<file path="src/rtl/elastic_compute_pipeline.sv">
// DEPTH stages of f(x)=3x+1 plus an x2 output slot; DEPTH+1 cycles latency, 1 word/cycle, combinational ready chain.
// Optional stall counter port stall_cycles is built only when ELASTIC_PIPE_STATS_EN is defined.
module elastic_compute_pipeline #(
  parameter int WIDTH = 8,
  parameter int DEPTH = 8,
  parameter int CNT_W = 8
) (
  input  logic             clk,
  input  logic             rst,
  input  logic             flush,
  input  logic             in_valid,
  output logic             in_ready,
  input  logic [WIDTH-1:0] in_data,
  output logic             out_valid,
  input  logic             out_ready,
  output logic [WIDTH-1:0] out_data,
  output logic [CNT_W-1:0] occupancy
`ifdef ELASTIC_PIPE_STATS_EN
  ,
  output logic [31:0]      stall_cycles
`endif
);

  localparam int D = DEPTH;

  logic [D:0]       valid;
  logic [D:0]       ready;
  logic [D:0]       move;
  logic [D:0]       load;
  logic [WIDTH-1:0] data [D+1];
  logic             accept;

  function automatic logic [WIDTH-1:0] f_step(input logic [WIDTH-1:0] x);
    return (x << 1) + (x + WIDTH'(1));
  endfunction

  // Ready ripples from the output slot back to the input in one cycle.
  always_comb begin
    ready = '0;
    move  = '0;
    move[D]  = valid[D] && out_ready;
    ready[D] = !valid[D] || out_ready;
    for (int k = D - 1; k >= 0; k--) begin
      move[k]  = valid[k] && ready[k+1];
      ready[k] = !valid[k] || move[k];
    end
  end

  assign in_ready  = ready[0] && !flush && !rst;
  assign accept    = in_valid && in_ready;
  assign load      = {move[D-1:0], accept};
  assign out_valid = valid[D];
  assign out_data  = data[D];

  always_ff @(posedge clk or posedge rst) begin
    if (rst) begin
      valid     <= '0;
      occupancy <= '0;
      for (int k = 0; k <= D; k++) data[k] <= '0;
    end else begin
      if (load[0]) data[0] <= f_step(in_data);
      for (int k = 1; k < D; k++) begin
        if (load[k]) data[k] <= f_step(data[k-1]);
      end
      if (load[D]) data[D] <= data[D-1] << 1;

      // Flush drops the valid bits only; data registers keep whatever they held.
      if (flush) begin
        valid     <= '0;
        occupancy <= '0;
      end else begin
        valid <= load | (valid & ~move);
        if (accept && !move[D])
          occupancy <= occupancy + CNT_W'(1);
        else if (!accept && move[D])
          occupancy <= occupancy - CNT_W'(1);
      end
    end
  end

`ifdef ELASTIC_PIPE_STATS_EN
  always_ff @(posedge clk or posedge rst) begin
    if (rst)
      stall_cycles <= '0;
    else if (flush)
      stall_cycles <= '0;
    else if (valid[D] && !out_ready && (stall_cycles != '1))
      stall_cycles <= stall_cycles + 32'd1;
  end
`endif

endmodule

</file>
<file path="config.mk">
export PLATFORM = ihp-sg13g2
export DESIGN_NAME = elastic_compute_pipeline
export DESIGN_NICKNAME = d
export VERILOG_FILES = /design/src/rtl/elastic_compute_pipeline.sv
export SDC_FILE = /design/constraint.sdc
export NUM_CORES = 1
export LEC_CHECK = 0
export ABC_AREA = 1
export CORE_ASPECT_RATIO = 1.75
export CORE_UTILIZATION = 45
export CTS_CLUSTER_SIZE = 4
export DETAILED_ROUTE_END_ITERATION = 6
export DONT_BUFFER_PORTS = 1
export MAX_ROUTING_LAYER = Metal4
export SLEW_MARGIN = 5
export SYNTH_ARGS = -nofsm -noshare
export SYNTH_HDL_FRONTEND = slang
export SYNTH_SLANG_ARGS = --single-unit
</file>
<file path="constraint.sdc">
create_clock -name clk -period 4.45 [get_ports clk]
set_input_delay 0.445 -clock clk [delete_from_list [all_inputs] [get_ports clk]]
set_output_delay 0.445 -clock clk [all_outputs]
set_load 0.05 [all_outputs]
</file>
=== Word-level counts from Yosys, hierarchy flattened ===
Cells that the tools add are included.

* Register bits after elaboration: 80
* Bits of input ports: 13
* Logic and storage cells: 73

* $add $sub $neg: 18
* Muxes and demuxes: 4
* Bitwise operators: 3
* Reductions and logical operators: 37

{| class="wikitable"
|+ Operators by type and width
! operator !! count
|-
| 7-bit by 1-bit adder with 7-bit output, second input constant || 8
|-
| 7-bit adder || 8
|-
| 8-bit 2-to-1 mux || 3
|-
| 1-bit logical AND || 14
|-
| 1-bit zero test || 13
|-
| 9-bit AND || 1
|-
| 1-bit logical OR || 9
|-
| 9-bit 2-to-1 mux || 1
|-
| 9-bit NOT || 1
|-
| 9-bit bitwise OR || 1
|-
| 8-bit by 1-bit adder with 8-bit output, second input constant || 1
|-
| 8-bit by 1-bit subtractor with 8-bit output, second input constant || 1
|-
| 3-bit nonzero test || 1
|}

=== Longest topological paths before layout ===
Gate-level depths: netlist of run 1.

* Depth in word-level cells: 26
* Mapped depth: 19

=== Worst setup path before layout of run 1 ===
No wires, ideal clock.

* Kind: input to register
* Start: in out_ready
* End: reg occupancy[7]
* Setup time: 118 ps
* Arrival: 1,892 ps
* Path slack: 2,440 ps
* Stages: 19
* Buffers on the path: 0
* Cells stage by stage: inv_1 nand3_1 nor3_2 nand4_1 nor2_2 nand2_1 nand3_1 nor2_2 nor2_2 a21oi_1 nand2_1 nand3_1 nand3_1 nand4_1 nand2_1 nand2_1 nand2_1 nand2_1 nand2_1

* Longest elaborated chain between the ends: 23

{| class="wikitable"
|+ RTL lines
! item !! line !! text
|-
| from (decl) || 15 || <nowiki>input logic out_ready,</nowiki>
|-
| 1-bit logical OR || 42 || <nowiki>ready[D] = !valid[D] || out_ready;</nowiki>
|-
| 1-bit logical AND || 44 || <nowiki>move[k] = valid[k] && ready[k+1];</nowiki>
|-
| 1-bit logical OR || 45 || <nowiki>ready[k] = !valid[k] || move[k];</nowiki>
|-
| 1-bit logical AND || 44 ||
|-
| 1-bit logical OR || 45 ||
|-
| 1-bit logical AND || 44 ||
|-
| 1-bit logical OR || 45 ||
|-
| 1-bit logical AND || 44 ||
|-
| [6 not listed] || -- ||
|-
| 1-bit logical OR || 45 ||
|-
| 1-bit logical AND || 44 ||
|-
| 1-bit logical OR || 45 ||
|-
| 1-bit logical AND (2 in series) || 49 || <nowiki>assign in_ready = ready[0] && !flush && !rst;</nowiki>
|-
| 1-bit logical AND || 50 || <nowiki>assign accept = in_valid && in_ready;</nowiki>
|-
| 1-bit logical AND / 1-bit zero test (equally long branches) || 73, 75 ||
|-
| 8-bit 2-to-1 mux / 1-bit logical AND (equally long branches) || 73, 75 ||
|-
| 8-bit 2-to-1 mux / 3-bit nonzero test (equally long branches) || -- ||
|-
| to (signal assigned) || 74 || <nowiki>occupancy <= occupancy + CNT_W'(1);</nowiki>
|-
| to (signal assigned) || 76 || <nowiki>occupancy <= occupancy - CNT_W'(1);</nowiki>
|-
| to (decl) || 17 || <nowiki>output logic [CNT_W-1:0] occupancy</nowiki>
|}

Parallel ways exist; a longest one is shown, timed or not.
A chain may end at the register's enable or synchronous reset.

=== Worst setup path after layout of run 1 ===
* Start: reg valid[8]
* End: reg occupancy[6]

* Longest elaborated chain between the ends: 24

{| class="wikitable"
|+ RTL lines
! item !! line !! text
|-
| from (decl) || 26 || <nowiki>logic [D:0] valid;</nowiki>
|-
| from (signal assigned) || 72 || <nowiki>valid <= load | (valid & ~move);</nowiki>
|-
| 1-bit zero test || 42 ||
|-
| 1-bit logical OR || 42 ||
|-
| 1-bit logical AND || 44 ||
|-
| 1-bit logical OR || 45 ||
|-
| 1-bit logical AND || 44 ||
|-
| 1-bit logical OR || 45 ||
|-
| 1-bit logical AND || 44 ||
|-
| 1-bit logical OR || 45 ||
|-
| [7 not listed] || -- ||
|-
| 1-bit logical OR || 45 ||
|-
| 1-bit logical AND || 44 ||
|-
| 1-bit logical OR || 45 ||
|-
| 1-bit logical AND (2 in series) || 49 ||
|-
| 1-bit logical AND || 50 ||
|-
| 1-bit logical AND / 1-bit zero test (equally long branches) || 73, 75 ||
|-
| 8-bit 2-to-1 mux / 1-bit logical AND (equally long branches) || 73, 75 ||
|-
| 8-bit 2-to-1 mux / 3-bit nonzero test (equally long branches) || -- ||
|}

Parallel ways exist; a longest one is shown, timed or not.

==> out/qor.csv, run 1 <==
metric,value,unit
dp_hpwl,9260,um
failed_checks,fanout limit,
ys_seq_area_frac,0.480,
dr_wl_metal3,3790,um
fin_tns_setup,0,ns
power,2.60,mW
grt_overflow,0,
antenna_found_initial,0,
clock_sinks,80,
final_common_cell,nand2_1,
fp.dieW,137,um
postCtsSetupBuffers,0,
layout_common_cells,"88 x nand2_1, 80 x dfrbpq_1, 64 x o21ai_1",
cp_max_fo,8,
routed_wl,11800,um
viasPerCell,5.80,
io_pins,31,
vias,3331,
cts.clk_slew.worst_paths,0.03,ns
fin_skew,0.00421,ns
drv_slew,0,
drive_gt1_frac,0.0401,
gp_congestion,0.629,
first_pass_iters,4,
wirelength_metal2,7870,um
syn_avg_cell_area,14.6,sq um
wl_metal4,168,um
multi_input_area,3710,sq um
wl_per_cell,20.6,um
n_antenna_cell,0,
instances_no_fill,574,
hp-class,primary input to flop,
grt_pass1_vias,3302,
syn_to_final_growth,8.89,%
row_count,46,
syn-num-nets,573,
start_kind,flop,
fillers,1025,
finalCritPeriodShare,0.527,
end_kind,flop,
dp.cells,557,
drv_fanout,1,
ctsHoldBuffers,0,
cts_resized,0,
ys_ff_latch,80,
rsz0062_at_grt,no,
track_usage,0.0828,
tap-cell-count,0,
hold-path-cell-count,1,
finalHoldViolCount,0,
cts_root_buffer,buf_8,
grt_pass1_wl,19700,um
status,"finished, violations left",
arrival,2.52,ns
ff_latch_area,3920,sq um
clk_latency,0.30,ns
fin_ws,2.11,ns
syn_inst,560,
route.detailed.drc,0,
max_slew_margin,0.825,
core,17600,sq um
setup_viol,0,
max_freq,427,MHz
r2r.worst_path.cells,17,
syn_area,8160,sq um
synth.distinct_cells,24,
io_buffer_count,0,
drtAntennaViolNets,0,
start_util,0.463,
nets,589,
p_leak,594,nW
worst_pin_slew,0.440,ns
path_class,flop to flop,
grt_max_degree,17,
cts_tree,done,
max-cap-violations,0,
clockBufferDepth,2,
dieArea,29200,sq um
powerDensity,293,nW/um^2
yosys_warnings,1,
drtIter0Drc,162,
htree_levels,4,
peakVddDrop,2940,uV
pre_cts_ws,2.03,ns
die_height,213,um
cts_made_buffers,17,
cp.required,4.63,ns
min_period,2.34,ns
## logic make-up (layout without fill, tap and decap cells)
family | after synthesis | in the layout | share of synthesized area
buffers and inverters | 86 | 100 | 0.0636
multiplexers | 8 | 8 | 0.0178
flip-flops | 80 | 80 | 0.480
XOR/XNOR | 56 | 56 | 0.0996
AND/OR/NAND/NOR | 209 | 209 | 0.204
AO/OA/AOI/OAI | 120 | 120 | 0.134
other | 1 | 1 | 0.000889
## cells in the mapped netlist
master	instances	area share
nand2_1	88	0.078
dfrbpq_1	80	0.48
o21ai_1	64	0.071
nor2_1	62	0.055
inv_1	61	0.041
a21oi_1	54	0.060
xnor2_1	30	0.053
xor2_1	26	0.046
buf_1	23	0.020
nand3_1	18	0.020
nor2b_1	12	0.013
nand2b_1	11	0.012
mux2_1	8	0.018
nand3b_1	6	0.0093
nor2_2	4	0.0053
a22oi_1	2	0.0027
and2_1	2	0.0022
nand4_1	2	0.0027
nor3_1	2	0.0022
buf_2	1	0.0011
inv_4	1	0.0013
nor3_2	1	0.0020
or2_1	1	0.0011
tielo	1	0.00089
## layout make-up
class	instances	area share
Inverter	62	0.0386
Clock buffer	17	0.0843
Tie cell	1	0.000817
Sequential cell	80	0.441
Multi-Input combinational cell	393	0.418
Timing Repair Buffer	21	0.0172
## worst max-delay path: stages, from the launching register on
cell	delay, ns
dfrbpq_1	0.34
nand3_1	0.25
nor3_2	0.15
nand4_1	0.25
nor2_2	0.12
nand2_1	0.09
nand3_1	0.11
nor2_2	0.13
nor2_1	0.08
inv_1	0.06
nand2_1	0.06
nand3_1	0.13
nand3_1	0.10
nand2_1	0.09
a21oi_1	0.10
nand2_1	0.07
nand2_1	0.04
o21ai_1	0.05
## registers in the layout, indices dropped and copies added (netlist names)
name	flops
data	56
valid	9
occupancy	8
out_data	7
## per-stage QoR
step / hold slack [ns] / util / instance area (sq um)
detailed placement: 0.280 / 0.462 / 8140
floorplan: 0.261 / - / 8160
finish: 0.200 / 0.505 / 8890
CTS: 0.185 / 0.505 / 8890
global route: 0.180 / 0.505 / 8890
global placement: 0.277 / 0.462 / 8140
## where the power goes
group / internal [mW] / switching, mW
Sequential: 1.17 / 0.140
Combinational: 0.249 / 0.278
Clock: 0.537 / 0.228
Total: 1.96 / 0.647
## path summary, 6_finish.rpt
| kind | startpoint | endpoint | slack (ns) |
|---|---|---|---|
| hold reg to reg | data[24]$_DFFE_PP0P_ | data[16]$_DFFE_PP0P_ | 0.29 |
| setup reg to reg | valid[8]$_DFF_PP0_ | occupancy[6]$_DFFE_PP0P_ | 2.11 |
| hold / removal | flush | valid[0]$_DFF_PP0_ | 0.20 |
| setup / recovery | valid[8]$_DFF_PP0_ | occupancy[6]$_DFFE_PP0P_ | 2.11 |
| min in group asynchronous | rst | data[64]$_DFFE_PP0P_ | 0.41 |
| max in group asynchronous | rst | data[35]$_DFFE_PP0P_ | 3.01 |
## routing by layer
| layer | vias to the layer above | track usage | part of all wire |
|---|---|---|---|
| Metal2 | 1395 | 0.173 | 0.67 |
| Metal5 | - | - | 0 |
| Metal1 | 1888 | - | - |
| Metal4 | 0 | 0 | 0.014 |
| Metal3 | 48 | 0.0770 | 0.32 |
(Power assumes the default switching activity.)
==> run 2, diff against run 1 <==
clock period = 2.37 ns   (was 4.45 ns; I/O delays follow)
==> run 2 against run 1 <==
  * The run still ends with fanout limit unresolved
  * Utilization grew 0.34 points
  * Clock power rose by 88%
  * Wire length rose by 2.2%
  * Power increased by 88%
  * Critical path depth is 2 higher
  * Final cell count grew 0.87%
  * Via count is 1.6% higher
  * Count of clock-buffer cells in the layout did not move
  * Largest cell class unchanged
  * Highest routed layer unchanged
==> out/qor.csv, run 2 (synthesis results as in run 1) <==
metric,value,unit,change
drv_slew,0,,unchanged
tap-cell-count,0,,unchanged
use_metal2,0.170,,-0.00233
io_buffer_count,0,,unchanged
cts_tree,done,,
peakVddDrop,12200,uV,+310%
largest_reg_flops,56,,unchanged
vias,3383,,+1.6%
routed_wl,12100,um,+2.2%
largestRegisters,"data: 56 flops, valid: 9 flops, occupancy: 8 flops",,
finalCritPeriodShare,0.876,,+0.349
first_pass_iters,4,,unchanged
end_kind,flop,,
drv_fanout,1,,unchanged
grt_pass1_vias,3386,,+2.5%
start_kind,flop,,
max_slew_margin,0.815,,-0.00989
max_freq,482,MHz,+13%
powerDensity,548,nW/um^2,+87%
clockBufferDepth,2,,unchanged
htree_levels,4,,unchanged
nets,594,,+0.85%
grt_overflow,0,,unchanged
fin_skew,0.00417,ns,-0.0000402 ns
status,"finished, violations left",,
n_antenna_cell,0,,unchanged
core,17600,sq um,unchanged
cp.required,2.55,ns,-2.08 ns
start_util,0.463,,unchanged
cts_resized,0,,unchanged
viasPerCell,5.84,,+0.68%
dieArea,29200,sq um,unchanged
antenna_found_initial,0,,unchanged
gp_congestion,0.628,,-0.11%
power,4.90,mW,+88%
cts.clk_slew.worst_paths,0.03,ns,about the same
fin_tns_setup,0,ns,unchanged
drive_gt1_frac,0.0449,,+0.00484
p_leak,590,nW,-0.64%
rsz0062_at_grt,no,,
drtAntennaViolNets,0,,unchanged
syn_to_final_growth,9.63,%,
clock_sinks,80,,unchanged
track_usage,0.0828,,unchanged
grt_pass1_wl,19900,um,+0.91%
hp-class,primary input to flop,,
row_count,46,,unchanged
dp_hpwl,9380,um,+1.4%
min_period,2.08,ns,-0.269 ns
path_class,flop to flop,,
fp.dieW,137,um,unchanged
cts_made_buffers,17,,unchanged
io_pins,31,,unchanged
clk_latency,0.30,ns,about the same
cts_root_buffer,buf_8,,
max-cap-violations,0,,unchanged
grtUsagemetal3,0.0782,,+0.00125
cp_max_fo,8,,unchanged
fillers,1025,,unchanged
multi_input_area,3710,sq um,unchanged
largest-register,data,,
ff_latch_area,3920,sq um,unchanged
die_height,213,um,unchanged
setup_viol,0,,unchanged
wl_per_cell,20.9,um,+1.3%
arrival,2.25,ns,-0.27 ns
failed_checks,fanout limit,,
final_common_cell,nand2_1,,
layout_common_cells,"88 x nand2_1, 80 x dfrbpq_1, 64 x o21ai_1",,
drtIter0Drc,164,,+1.2%
grt_max_degree,17,,unchanged
grt_use_metal4,0.000775,,+0.000775
finalHoldViolCount,0,,unchanged
route.detailed.drc,0,,unchanged
busiest_layer,Metal2,,
worst_pin_slew,0.464,ns,+0.0248 ns
run 2: changes by cell type in the layout (fill, tap and decap cells not counted):
cell	delta
buf_2	+3
dlygate4sd3_1	+2
run 2: worst max-delay path, stage by stage, from the launching register on:
cell and delay [ns]:
dfrbpq_1 0.19, nand3_1 0.19, nor3_2 0.15, nand4_1 0.12, buf_2 0.11, nor2_2 0.07, nand2_1 0.07, nand3_1 0.10
nor2_2 0.12, nor2_2 0.07, a21oi_1 0.06, nand2_1 0.08, nand3_1 0.15, nand3_1 0.11, nand4_1 0.14, nand2_1 0.06
nand2_1 0.05, nand2_1 0.04, nand2_1 0.05, nand2_1 0.04
run 2: routing by layer:
| metal | routed length (um) | vias up |
|---|---|---|
| Metal1 | - | 1895 |
| Metal2 | 7850 | 1433 |
| Metal3 | 4030 | 55 |
| Metal4 | 210 | 0 |
| Metal5 | 0 | - |
run 2: path summary, 6_finish.rpt:
path | from | depth (start not counted) | to | slack, ns
max in group asynchronous | rst | 4 | out_data[7]$_DFFE_PP0P_ | 1.50
min in group asynchronous | rst | 1 | data[66]$_DFFE_PP0P_ | 0.24
worst max register to register | valid[7]$_DFF_PP0_ | 19 | occupancy[7]$_DFFE_PP0P_ | 0.29
worst min register to register | data[24]$_DFFE_PP0P_ | 1 | data[16]$_DFFE_PP0P_ | 0.28
worst min-delay path | in_data[0] | 1 | data[64]$_DFFE_PP0P_ | 0.03
worst max-delay path | valid[7]$_DFF_PP0_ | 19 | occupancy[7]$_DFFE_PP0P_ | 0.29
run 2: final cells by class:
cell class | instances | area share
repair buffers | 26 | 0.0237
flip-flops and latches | 80 | 0.438
inverters | 62 | 0.0383
clock buffers | 17 | 0.0838
tie cells | 1 | 0.000811
multi-input cells | 393 | 0.415
run 2: stage by stage:
step                       util  cell area [sq um]  hold WS, ns  std cells  worst slack, ns
after floorplan               -               8160        0.261        560            0.442
after global placement    0.463               8150        0.274        558            0.255
after detailed placement  0.463               8150        0.275        558            0.177
after CTS                 0.507               8930       0.0109        577            0.218
after global routing      0.508               8940      0.00180        579           0.0564
final                     0.508               8940       0.0286        579            0.295
run 2: repair_timing:
item                       4_1_cts  5_1_grt
setup buffers                    0        2
setup endpoints to repair        0        2
hold endpoints to repair         8        0
hold buffers                     2        0
run 2: report_power, final:
part / total, mW / switching (mW) / internal, mW
registers: 2.46 / 0.266 / 2.20
clock network: 1.44 / 0.428 / 1.01
logic: 0.998 / 0.529 / 0.469
total: 4.90 / 1.22 / 3.68
==> run 3, diff against run 2 <==
==> constraint.sdc (replaced) <==
create_clock -name clk -period 2.37 [get_ports clk]
set_input_delay 0.474 -clock clk [delete_from_list [all_inputs] [get_ports clk]]
set_output_delay 0.474 -clock clk [all_outputs]
set_load 0.05 [all_outputs]
==> run 3 against run 2 <==
  * The flow still finishes with violations (fanout limit)
  * Hold slack better by 0.20 ns
  * Count of clock-buffer cells in the layout stayed put
  * Die area unchanged
  * Largest power group unchanged
  * Highest routed layer unchanged
==> out/qor.csv, run 3 (synthesis results as in run 1) <==
metric,value,unit,change
worst_pin_slew,0.467,ns,+0.00272 ns
p_sw,1.21,mW,-1.2%
routed_wl,11700,um,-3.0%
setup_viol,0,,unchanged
drive_gt1_frac,0.0415,,-0.00338
finalHoldViolCount,0,,unchanged
fin_tns_setup,0,ns,unchanged
finalCritPeriodShare,0.833,,-0.0423
crit_start,out_ready,,
largest-register,data,,
pre_cts_ws,0.0779,ns,-0.0991 ns
cts_made_buffers,17,,unchanged
wl_metal4,187,um,-11%
seqPwrFrac,0.504,,about the same
n_antenna_cell,0,,unchanged
fin_skew,0.00557,ns,+0.00141 ns
r2r_slack,0.40,ns,+0.10 ns
nets,593,,-0.17%
fin_ws,0.395,ns,+0.100 ns
core,17600,sq um,unchanged
rsz0062_at_grt,no,,
largest_reg_flops,56,,unchanged
final_common_cell,nand2_1,,
row_count,46,,unchanged
clock_sinks,80,,unchanged
wirelength_metal2,7550,um,-3.8%
vias,3372,,-0.33%
post-route-cell-area,8920,sq um,-0.32%
first_pass_iters,4,,unchanged
gp_congestion,0.635,,+1.1%
dr_wl_metal3,3990,um,-0.97%
grt_pass1_wl,19400,um,-2.6%
clkPwrFrac,0.293,,about the same
peakVddDrop,4950,uV,-59%
clk_latency,0.29,ns,about the same
placed_cell_area,8170,sq um,+0.24%
r2r-start,valid[7]$_DFF_PP0_,,
cp_max_fo,8,,unchanged
failed_checks,fanout limit,,
postCtsSetupBuffers,0,,unchanged
p_int,3.67,mW,about the same
ctsHoldBuffers,0,,-2
cp.required,2.54,ns,about the same
start_kind,primary input,,
tap-cell-count,0,,unchanged
holdWs,0.234,ns,+0.205 ns
hp-class,primary input to flop,,
fillers,1002,,-2.2%
syn_to_final_growth,9.27,%,
status,"finished, violations left",,
arrival,2.15,ns,-0.10 ns
max_freq,506,MHz,+5.1%
r2r.worst_path.cells,18,,-1
route.detailed.drc,0,,unchanged
wl_per_cell,20.3,um,-2.9%
max-cap-violations,0,,unchanged
powerDensity,548,nW/um^2,about the same
grt_pass1_vias,3305,,-2.4%
cp-endpoint,occupancy[7]$_DFFE_PP0P_,,
r2r-end,occupancy[7]$_DFFE_PP0P_,,
dp_hpwl,9280,um,-1.0%
p_sw_frac,0.248,,-0.00212
end_kind,flop,,
antenna_found_initial,0,,unchanged
p_leak,595,nW,+0.87%
grt_overflow,0,,unchanged
drtIter0Drc,193,,+18%
min_period,1.97,ns,-0.100 ns
clockBufferDepth,2,,unchanged
io_pins,31,,unchanged
fp.dieW,137,um,unchanged
viasPerCell,5.83,,-0.15%
cts_root_buffer,buf_8,,
htree_levels,4,,unchanged
drtAntennaViolNets,0,,unchanged
io_buffer_count,0,,unchanged
drv_fanout,1,,unchanged
path_class,primary input to flop,,
cts_tree,done,,
layout_common_cells,"88 x nand2_1, 80 x dfrbpq_1, 64 x o21ai_1",,
start_util,0.463,,unchanged
cts_resized,0,,unchanged
grt_max_degree,17,,unchanged
comb_power_share,0.203,,about the same
max_slew_margin,0.814,,-0.00109
largestRegisters,"data: 56 flops, valid: 9 flops, occupancy: 8 flops",,
drv_slew,0,,unchanged
cts.clk_slew.worst_paths,0.03,ns,about the same
track_usage,0.0812,,-0.00153
die_height,213,um,unchanged
dieArea,29200,sq um,unchanged
==> run 3: power by group through the flow <==
| stage | sequential (mW) | clock (mW) | combinational (mW) |
|---|---|---|---|
| after floorplan | 2.40 | 0 | 0.887 |
| after global placement | 2.47 | 0 | 0.959 |
| after detailed placement | 2.48 | 0 | 0.991 |
| after CTS | 2.47 | 1.46 | 0.997 |
| after global routing | 2.50 | 1.50 | 1.12 |
| final | 2.46 | 1.43 | 0.993 |
==> run 3: worst min-delay path by stage <==
stage          cells past startpoint                    to  slack (ns)                 start
2_1_floorplan                      1  data[16]$_DFFE_PP0P_        0.26  data[24]$_DFFE_PP0P_
3_3_place_gp                       1  data[16]$_DFFE_PP0P_        0.27  data[24]$_DFFE_PP0P_
3_5_place_dp                       1  data[16]$_DFFE_PP0P_        0.28  data[24]$_DFFE_PP0P_
4_1_cts                            1    valid[8]$_DFF_PP0_        0.22                 flush
5_1_grt                            1    valid[8]$_DFF_PP0_        0.21                 flush
6_report                           1    valid[8]$_DFF_PP0_        0.23                 flush
==> run 3: routing by layer <==
layer   global-route usage  part of all wire
Metal5                   -                 0
Metal4            0.000310             0.016
Metal3              0.0769              0.34
Metal2               0.168              0.64
==> run 3: final cells by class <==
type,instances,area [sq um],area share
Clock buffer,17,749,0.0840
Inverter,62,343,0.0385
Multi-Input combinational cell,393,3710,0.417
Sequential cell,80,3920,0.440
Tie cell,1,7.26,0.000814
Timing Repair Buffer,25,183,0.0206
==> run 3: metrics by stage <==
| stage | power, mW | instances | utilization |
|---|---|---|---|
| 2_1_floorplan | 3.29 | 560 | - |
| 3_3_place_gp | 3.43 | 561 | 0.464 |
| 3_5_place_dp | 3.47 | 561 | 0.464 |
| 4_1_cts | 4.92 | 578 | 0.506 |
| 5_1_grt | 5.12 | 578 | 0.506 |
| 6_report | 4.88 | 578 | 0.506 |
==> run 3: critical path: stages <==
cell,delay (ns)
inv_1,0.03
nand3_1,0.13
nor3_2,0.14
nand4_1,0.18
nor2_2,0.10
nand2_1,0.08
nand3_1,0.10
nor2_2,0.12
nor2_2,0.07
a21oi_1,0.05
nand2_1,0.07
nand3_1,0.13
nand3_1,0.09
nand4_1,0.14
nand2_1,0.06
nand2_1,0.05
nand2_1,0.04
nand2_1,0.05
nand2_1,0.04
